[src/rtl/riscv_pkg.sv]
// Shared RV32I definitions used by the decode/issue stage and the ALU.
//   - opcode constants for the instruction classes the stage understands
//   - ALU select codes (the ALU decodes exactly these values)
//   - immediate-format helpers that sign-extend the raw instruction fields
//   - issue_t: the packed payload carried from decode to the ALU
package riscv_pkg;

  localparam int XLEN = 32;

  localparam logic [6:0] OPC_OP     = 7'b0110011;
  localparam logic [6:0] OPC_OP_IMM = 7'b0010011;
  localparam logic [6:0] OPC_LUI    = 7'b0110111;
  localparam logic [6:0] OPC_AUIPC  = 7'b0010111;
  localparam logic [6:0] OPC_JAL    = 7'b1101111;
  localparam logic [6:0] OPC_JALR   = 7'b1100111;
  localparam logic [6:0] OPC_LOAD   = 7'b0000011;
  localparam logic [6:0] OPC_STORE  = 7'b0100011;
  localparam logic [6:0] OPC_BRANCH = 7'b1100011;

  localparam logic [4:0] ALU_SEL_ADD  = 5'd0;
  localparam logic [4:0] ALU_SEL_SLL  = 5'd1;
  localparam logic [4:0] ALU_SEL_SLT  = 5'd2;
  localparam logic [4:0] ALU_SEL_SLTU = 5'd3;
  localparam logic [4:0] ALU_SEL_XOR  = 5'd4;
  localparam logic [4:0] ALU_SEL_SRL  = 5'd5;
  localparam logic [4:0] ALU_SEL_OR   = 5'd6;
  localparam logic [4:0] ALU_SEL_AND  = 5'd7;
  localparam logic [4:0] ALU_SEL_SUB  = 5'd8;
  localparam logic [4:0] ALU_SEL_B    = 5'd9;
  localparam logic [4:0] ALU_SEL_SRA  = 5'd13;

  localparam logic [6:0] FUNCT7_ZERO = 7'b0000000;
  localparam logic [6:0] FUNCT7_ALT  = 7'b0100000;

  typedef struct packed {
    logic [XLEN-1:0] op1;
    logic [XLEN-1:0] op2;
    logic [4:0]      sel;
    logic [4:0]      rd;
    logic            rd_we;
    logic            illegal;
  } issue_t;

  localparam int ISSUE_W = $bits(issue_t);

  // I-type: inst[31:20]
  function automatic logic [XLEN-1:0] imm_i(input logic [11:0] f);
    return {{20{f[11]}}, f};
  endfunction

  // S-type: hi = inst[31:25], lo = inst[11:7]
  function automatic logic [XLEN-1:0] imm_s(input logic [6:0] hi, input logic [4:0] lo);
    return {{20{hi[6]}}, hi, lo};
  endfunction

  // B-type: same fields as S-type, scrambled, bit 0 always zero
  function automatic logic [XLEN-1:0] imm_b(input logic [6:0] hi, input logic [4:0] lo);
    return {{20{hi[6]}}, lo[0], hi[5:0], lo[4:1], 1'b0};
  endfunction

  // U-type: inst[31:12] in the upper bits
  function automatic logic [XLEN-1:0] imm_u(input logic [19:0] f);
    return {f, 12'b0};
  endfunction

endpackage

[src/rtl/skid_buffer.sv]
// Two-entry valid/ready register pair.
//   clk, rst      : clock, synchronous active-high reset (clears data too)
//   flush         : clears both valid bits; an input accepted this cycle is lost
//   in_valid/in_ready/in_data    : upstream handshake; in_ready = skid empty
//   out_valid/out_ready/out_data : downstream handshake driven from main register
// in_ready is taken from registered state only, so out_ready never reaches it
// combinationally; the skid entry absorbs the one extra beat this costs.
module skid_buffer #(
  parameter int DW = 8
) (
  input  logic          clk,
  input  logic          rst,
  input  logic          flush,
  input  logic          in_valid,
  output logic          in_ready,
  input  logic [DW-1:0] in_data,
  output logic          out_valid,
  input  logic          out_ready,
  output logic [DW-1:0] out_data
);

  logic          main_valid_reg, main_valid_next;
  logic          skid_valid_reg, skid_valid_next;
  logic [DW-1:0] main_data_reg, main_data_next;
  logic [DW-1:0] skid_data_reg, skid_data_next;
  logic          accept, drain;

  assign in_ready  = ~skid_valid_reg;
  assign out_valid = main_valid_reg;
  assign out_data  = main_data_reg;
  assign accept    = in_valid & in_ready;
  assign drain     = main_valid_reg & out_ready;

  always_comb begin
    main_valid_next = main_valid_reg;
    main_data_next  = main_data_reg;
    skid_valid_next = skid_valid_reg;
    skid_data_next  = skid_data_reg;
    if (!main_valid_reg || drain) begin
      // Main slot frees up: the older skid entry has priority. A held skid
      // entry implies in_ready=0, so no new input competes with it.
      if (skid_valid_reg) begin
        main_valid_next = 1'b1;
        main_data_next  = skid_data_reg;
        skid_valid_next = 1'b0;
      end else if (accept) begin
        main_valid_next = 1'b1;
        main_data_next  = in_data;
      end else begin
        main_valid_next = 1'b0;
      end
    end else if (accept) begin
      skid_valid_next = 1'b1;
      skid_data_next  = in_data;
    end
    if (flush) begin
      main_valid_next = 1'b0;
      skid_valid_next = 1'b0;
    end
  end

  always_ff @(posedge clk) begin
    if (rst) begin
      main_valid_reg <= 1'b0;
      skid_valid_reg <= 1'b0;
      main_data_reg  <= '0;
      skid_data_reg  <= '0;
    end else begin
      main_valid_reg <= main_valid_next;
      skid_valid_reg <= skid_valid_next;
      main_data_reg  <= main_data_next;
      skid_data_reg  <= skid_data_next;
    end
  end

endmodule

[src/rtl/alu_issue_decode.sv]
// Decode/issue stage in front of the ALU. Decodes one RV32I instruction per
// cycle into ALU operands, select code and writeback controls, and registers
// the result behind a 2-entry valid/ready skid buffer.
//   clk, rst, flush                  : clock, sync reset, pipeline flush
//   in_valid, in_ready               : upstream handshake
//   inst, pc, rs1_data, rs2_data     : instruction and its operands
//   out_valid, out_ready             : downstream handshake
//   op1, op2, sel, rd, rd_we, illegal: decoded entry presented to the ALU
module alu_issue_decode #(
  parameter int WIDTH = 32
) (
  input  logic             clk,
  input  logic             rst,
  input  logic             flush,
  input  logic             in_valid,
  output logic             in_ready,
  input  logic [31:0]      inst,
  input  logic [WIDTH-1:0] pc,
  input  logic [WIDTH-1:0] rs1_data,
  input  logic [WIDTH-1:0] rs2_data,
  output logic             out_valid,
  input  logic             out_ready,
  output logic [WIDTH-1:0] op1,
  output logic [WIDTH-1:0] op2,
  output logic [4:0]       sel,
  output logic [4:0]       rd,
  output logic             rd_we,
  output logic             illegal
);
  import riscv_pkg::*;

  logic [6:0] opcode, funct7;
  logic [2:0] funct3;
  logic [4:0] rd_field;
  logic       ill, we;
  issue_t     dec, held;
  logic [ISSUE_W-1:0] held_bits;

  assign opcode   = inst[6:0];
  assign rd_field = inst[11:7];
  assign funct3   = inst[14:12];
  assign funct7   = inst[31:25];

  always_comb begin
    dec     = '0;
    dec.rd  = rd_field;
    ill     = 1'b0;
    we      = 1'b0;
    case (opcode)
      OPC_OP: begin
        dec.op1 = rs1_data;
        dec.op2 = rs2_data;
        dec.sel = {1'b0, funct7[5], funct3};
        we      = 1'b1;
        if (!(funct7 == FUNCT7_ZERO ||
              (funct7 == FUNCT7_ALT && (funct3 == 3'b000 || funct3 == 3'b101))))
          ill = 1'b1;
      end
      OPC_OP_IMM: begin
        dec.op1 = rs1_data;
        dec.op2 = imm_i(inst[31:20]);
        dec.sel = {2'b00, funct3};
        we      = 1'b1;
        // Shifts carry only the shamt; funct7 lives in the upper imm bits.
        if (funct3 == 3'b001) begin
          dec.op2 = {27'b0, inst[24:20]};
          dec.sel = ALU_SEL_SLL;
          if (funct7 != FUNCT7_ZERO) ill = 1'b1;
        end else if (funct3 == 3'b101) begin
          dec.op2 = {27'b0, inst[24:20]};
          if (funct7 == FUNCT7_ALT)       dec.sel = ALU_SEL_SRA;
          else if (funct7 == FUNCT7_ZERO) dec.sel = ALU_SEL_SRL;
          else                            ill     = 1'b1;
        end
      end
      OPC_LUI: begin
        dec.op2 = imm_u(inst[31:12]);
        dec.sel = ALU_SEL_B;
        we      = 1'b1;
      end
      OPC_AUIPC: begin
        dec.op1 = pc;
        dec.op2 = imm_u(inst[31:12]);
        we      = 1'b1;
      end
      OPC_JAL, OPC_JALR: begin
        // ALU computes the link address; the target is handled elsewhere.
        dec.op1 = pc;
        dec.op2 = 32'd4;
        we      = 1'b1;
      end
      OPC_LOAD: begin
        dec.op1 = rs1_data;
        dec.op2 = imm_i(inst[31:20]);
        we      = 1'b1;
      end
      OPC_STORE: begin
        dec.op1 = rs1_data;
        dec.op2 = imm_s(inst[31:25], inst[11:7]);
      end
      OPC_BRANCH: begin
        dec.op1 = pc;
        dec.op2 = imm_b(inst[31:25], inst[11:7]);
      end
      default: ill = 1'b1;
    endcase
    if (ill) begin
      dec.op1 = '0;
      dec.op2 = '0;
      dec.sel = ALU_SEL_ADD;
      we      = 1'b0;
    end
    dec.rd_we   = we & (rd_field != 5'd0);
    dec.illegal = ill;
  end

  skid_buffer #(.DW(ISSUE_W)) u_skid (
    .clk       (clk),
    .rst       (rst),
    .flush     (flush),
    .in_valid  (in_valid),
    .in_ready  (in_ready),
    .in_data   (dec),
    .out_valid (out_valid),
    .out_ready (out_ready),
    .out_data  (held_bits)
  );

  assign held    = held_bits;
  assign op1     = held.op1;
  assign op2     = held.op2;
  assign sel     = held.sel;
  assign rd      = held.rd;
  assign rd_we   = held.rd_we;
  assign illegal = held.illegal;

endmodule

[config.mk]
export PLATFORM = asap7
export DESIGN_NAME = alu_issue_decode
export DESIGN_NICKNAME = d
export VERILOG_FILES = /design/src/rtl/riscv_pkg.sv /design/src/rtl/skid_buffer.sv /design/src/rtl/alu_issue_decode.sv
export SDC_FILE = /design/constraint.sdc
export NUM_CORES = 1
export LEC_CHECK = 0
export ABC_AREA = 1
export BUFFER_PORTS_ARGS = -buffer_cell BUFx3_ASAP7_75t_R
export CORE_ASPECT_RATIO = 0.8
export CORE_UTILIZATION = 35
export CORNER = TC
export CTS_CLUSTER_DIAMETER = 30
export CTS_CLUSTER_SIZE = 24
export DETAILED_ROUTE_END_ITERATION = 12
export PLACE_DENSITY_LB_ADDON = 0.25
export SETUP_SLACK_MARGIN = 5.0
export SLEW_MARGIN = 20
export SYNTH_ARGS = -nofsm -noshare
export SYNTH_HDL_FRONTEND = slang
export SYNTH_HIERARCHICAL = 1
export SYNTH_MINIMUM_KEEP_SIZE = 0
export SYNTH_SLANG_ARGS = --single-unit
[constraint.sdc]
# times in ps, capacitances in fF
create_clock -name clk -period 470 [get_ports clk]
set_input_delay 94 -clock clk [delete_from_list [all_inputs] [get_ports clk]]
set_output_delay 94 -clock clk [all_outputs]
set_load 5 [all_outputs]
==> reports/metrics.cfg, run 1 <==
[power]
clkPwrFrac=0.468
finalPower_mw=1.15
leakagePower_nw=180
p_int_uw=831
power_density_nw_per_um2=5750
comb_power_share=0.173
ir_worst_vdd_uv=2530
switching_share=0.280
p_seq_frac=0.359
p_switching_uw=323

[cells_and_area]
n_antenna_cell=0
finalNonFillerCells=1751
finalInstanceArea_um2=201
area.growth.synth_to_final_pct=14.7
drive_above_1_share=0.195
fin_nets=1725

[clock_network]
cts_sinks=154
cts_max_level=4
clockBufferDepth=2
cts_buffers=17
post_cts.repair.setup_buffers=0
clkLatencyLatePin_ps=80
clockRootBuffer=BUFx8
clk_pin_slew_ps=13
holdBufCountCts=0
cts_resized=0
cts_tree=done

[worst_setup_path]
worst_setup_path_start_kind=primary input
r2r_cells=7
crit_type=in2reg
r2r-start=u_skid/skid_valid_reg
reg2reg_slack_ps=119
required_ps=537
arrival_ps=439
cp_max_fo=13
rr_endpoint=u_skid/out_data[44]
cp-startpoint=inst[1]
end_kind=flip-flop

[sta]
tightest_slew_ps=244
slew_headroom=0.239
clock.fmax_mhz=2680
rsz0062_at_grt=no
skew_ps=5.76
tns_ps=0
period_share=0.793
finalCriticalPeriod_ps=373
slew_violations=0
final_hold_viol_count=0
whs_ps=23.3
setup_viol=0

[placement]
dp.cells=1714
dpl.hpwl_um=2960
place_area_um2=191
numPortBuffers=210
place_congestion=0.544

[detailed_routing]
vias=12300
route.antenna.remaining_nets=0
route.detailed.drc=0
wirelength_um=4280
post_drt_wl_per_cell_um=2.45
wl_m3_um=1970
routed.top_layer=M5
drt-initial-drc-count=133
routed-wl-m4_um=299
first_pass_iters=4
routed_via_density=7.01
wl_m2_um=1870

[synth]
synthTopCellsByCount=255 x OAI21x1, 198 x NOR2x1, 194 x INVx1
async_reset_ff_frac=0
synth_cells=1448
yosys.area.top_type_share=0.256
syn_area_um2=175
synth_seq_area_share=0.256
yosysMostFrequentCell=OAI21x1
ys.flop_type=DFFHQNx1
synth_top_cells_by_area=DFFHQNx1 26%, OAI21x1 17%, NOR2x1 9.9%
yosysTopAreaCell=DFFHQNx1
ys_seq_elements=154
avgSynthCellArea_um2=0.121
ys_types=30
ys_warn_count=33

[global_routing]
grt_max_degree=107
grt_pass1_wl_um=6540
first_global_vias=11700
track_usage=0.0883
grt_overflow=0

[floorplan]
dieArea_um2=594
core_um2=492
io_pins=211
start_util=0.356
rows=73
chipHeight_um=22.0
die_x_um=27.0

[min_path]
min_path_type=in2reg
hp-start=flush
min_to=u_skid/out_valid
hold_depth=2

[outcome]
status=complete, no violations

[job]
drv_cap=0

-- critical path, cell delays in order --
cell and delay, ps:
BUFx3 15, NAND2x1 27, NOR2x2 42, NAND2x2 39, INVx1 22, NOR2x2 19
BUFx3 66, NOR3x2 33, NAND2x1 20, OAI21x1 14, NOR2x1 13, NOR2x1 17
-- metal layers --
metal  track usage  vias up
M2           0.209     6785
M5          0.0220        0
M7               0        -
M6               0        0
M3           0.167      467
M4          0.0331      132
M1               -     4890
-- cells by family (layout without fill, tap and decap cells) --
group	Yosys count	in the layout	synth area share
and+or+nand+nor	587	587	0.373
AOI/OAI and AO/OA	385	385	0.258
buffers and inverters	321	477	0.112
DFF	154	154	0.256
other	1	2	0.000250
-- stage by stage --
stage	worst slack, ps	utilization
2_1_floorplan	99.0	-
5_1_grt	84.0	0.408
4_1_cts	72.7	0.404
3_3_place_gp	23.2	0.388
6_report	97.5	0.408
3_5_place_dp	17.0	0.388
-- power by group through the flow --
| stage | Clock [mW] | Combinational (mW) | Sequential, mW |
|---|---|---|---|
| 6_report | 0.540 | 0.200 | 0.415 |
| 5_1_grt | 0.559 | 0.210 | 0.415 |
| 4_1_cts | 0.545 | 0.201 | 0.415 |
| 3_5_place_dp | 0 | 0.200 | 0.426 |
| 3_3_place_gp | 0 | 0.200 | 0.426 |
| 2_1_floorplan | 0 | 0.142 | 0.424 |
-- cell type report --
type                    count  area [um2]
multi-input cells         972         111
tie cells                   2      0.0875
well taps                 146        4.26
repair buffers            246        23.8
clock inverters             4       0.350
inverters                 199        8.88
fillers                  2479         291
clock buffers              28        7.86
flip-flops and latches    154        44.9
-- cell usage in the layout, fill, tap and decap left out, drive strengths merged, types with 2 or more instances in the layout --
cell / count
OAI21: 255
BUF: 274
DFFHQN: 154
AND2: 2
AOI21: 118
AOI211: 5
AND3: 38
OAI22: 3
INV: 203
TIELO: 2
AO21: 2
NOR2: 201
NAND3: 80
NOR3: 71
NAND2: 192
-- worst max path at each step --
| stage | cells past startpoint | slack (ps) | end |
|---|---|---|---|
| floorplan | 13 | 99 | u_skid/out_data[68] |
| global placement | 12 | 23 | u_skid/out_data[70] |
| detailed placement | 12 | 17 | u_skid/out_data[67] |
| CTS | 2 | 73 | in_ready |
| global route | 12 | 84 | u_skid/out_data[74] |
| finish | 12 | 97 | u_skid/out_data[67] |
Power figures use the tool's default switching activity.
==> run 2, diff against run 1 <==
- clock period: 470 -> 349 ps (I/O delays scaled with it)
==> run 2 against run 1 <==
Against the previous run: flip-flop and latch count unchanged; sequential share of layout area shrank 1.0 points; total power is 33% higher; register-to-register slack got worse by 69 ps; via count grew 2.1%; final area is 4.7% higher; critical path depth fell by 10; highest routed layer unchanged.
==> reports/metrics.cfg, run 2 (same netlist as run 1, synthesis figures left out) <==
[detailed_routing]
routed_via_density=6.74
wirelength_um=4300
route.antenna.remaining_nets=0
drt-initial-drc-count=132
routed-wl-m4_um=316
route.detailed.drc=0
wl_m2_um=1830
vias=12500
first_pass_iters=2
post_drt_wl_per_cell_um=2.31
wl_m3_um=2010

[floorplan]
rows=73
start_util=0.356
die_x_um=27.0
chipHeight_um=22.0
dieArea_um2=594
core_um2=492
io_pins=211

[worst_setup_path]
cp_slowest_stage_delay_ps=83
arrival_ps=261
required_ps=279
path_cells=BUFx12f -> BUFx12f
worst_setup_path_start_kind=flip-flop
cp_common_cell=BUFx12f
crit_type=reg2out
critPathSlowestCell=DFFHQNx3
end_kind=output pin
cp_max_fo=79

[sta]
final_hold_viol_count=0
slew_headroom=0.316
clock.fmax_mhz=3020
finalCriticalPeriod_ps=331
skew_ps=6.25
setup_viol=0
worst_slack_ps=18.1
rsz0062_at_grt=no
period_share=0.948
slew_violations=0
tightest_slew_ps=219

[placement]
place_area_um2=202
dp.cells=1825
numPortBuffers=210
place_congestion=0.556
dp_slack_ps=-31.8
dpl.hpwl_um=3170

[cells_and_area]
area.growth.synth_to_final_pct=20.1
finalNonFillerCells=1858
drive_above_1_share=0.247
finalInstanceArea_um2=210
n_antenna_cell=0
final_common_cell=BUFx3
final_cell_mix=315 x BUFx3, 255 x OAI21x1, 197 x NOR2x1
nFillCells=2516
fin_nets=1832

[global_routing]
top_usage_layer=M2
grt_max_degree=80
m3_usage=0.170
grt_overflow=0
track_usage=0.0887
first_global_vias=12000
grt.m4_usage=0.0325
grt_pass1_wl_um=6570
m2_usage=0.208

[job]
drv_cap=0

[clock_network]
cts_sinks=154
cts_buffers=17
clockRootBuffer=BUFx8
clkLatencyLatePin_ps=81
cts_tree=done
cts_max_level=4
clockBufferDepth=2
clk_pin_slew_ps=12
post_cts.repair.setup_buffers=0

[min_path]
min_path_type=in2reg

[power]
power_density_nw_per_um2=7330
ir_worst_vdd_uv=3950
finalPower_mw=1.54
leakagePower_nw=198

[outcome]
status=complete, no violations

run 2: cell count changes in the layout (fill, tap and decap cells not counted), sizes merged:
cell	delta
BUF	+107
run 2: critical path, delay by kind of cell (launching register included):
kind	cells	cell delay (ps)
buf+inv	2	79
flops	1	83
run 2: per-stage QoR:
step	hold slack [ps]	TNS (ps)	util
floorplan	65.5	0	-
global placement	68.2	-1848	0.411
detailed placement	68.7	-2115	0.411
CTS	13.2	0	0.427
global route	13.4	0	0.427
finish	17.8	0	0.427
run 2: timing repair:
item	4_1_cts	5_1_grt
resized for setup	2	4
pin swaps	0	0
endpoints found under the setup margin	1	1
cloned	0	0
endpoints found under the hold margin	1	0
hold buffers	1	0
run 2: path summary, 6_finish.rpt:
| check | cells after the start | startpoint | slack [ps] | to |
|---|---|---|---|---|
| min | 3 | flush | 18 | u_skid/out_valid |
| max | 2 | u_skid/skid_valid_reg | 18 | in_ready |
| min reg2reg | 3 | u_skid/skid_data_reg[23] | 68 | u_skid/out_data[23] |
| max reg2reg | 5 | u_skid/skid_valid_reg | 50 | u_skid/out_data[34] |
run 2: routing by layer:
| metal | share of wire | vias to the layer above |
|---|---|---|
| M1 | - | 5104 |
| M2 | 0.43 | 6797 |
| M3 | 0.47 | 498 |
| M4 | 0.074 | 128 |
| M5 | 0.033 | 0 |
| M6 | 0 | 0 |
| M7 | 0 | - |
run 2: cell type report:
cell class                 instances  area, um2  area share
timing repair buffer             353       33.4       0.159
sequential                       154       44.9       0.214
tie                                2     0.0875    0.000416
tap                              146       4.26      0.0203
clock inverter                     4      0.394     0.00187
inverter                         199       8.91      0.0424
clock buffer                      28       7.48      0.0356
multi-input combinational        972        111       0.527
run 2: power by group:
group	switching [mW]	total, mW	internal [mW]
clock	0.245	0.701	0.455
combinational	0.178	0.281	0.102
sequential	0.0137	0.559	0.545
total	0.438	1.54	1.10
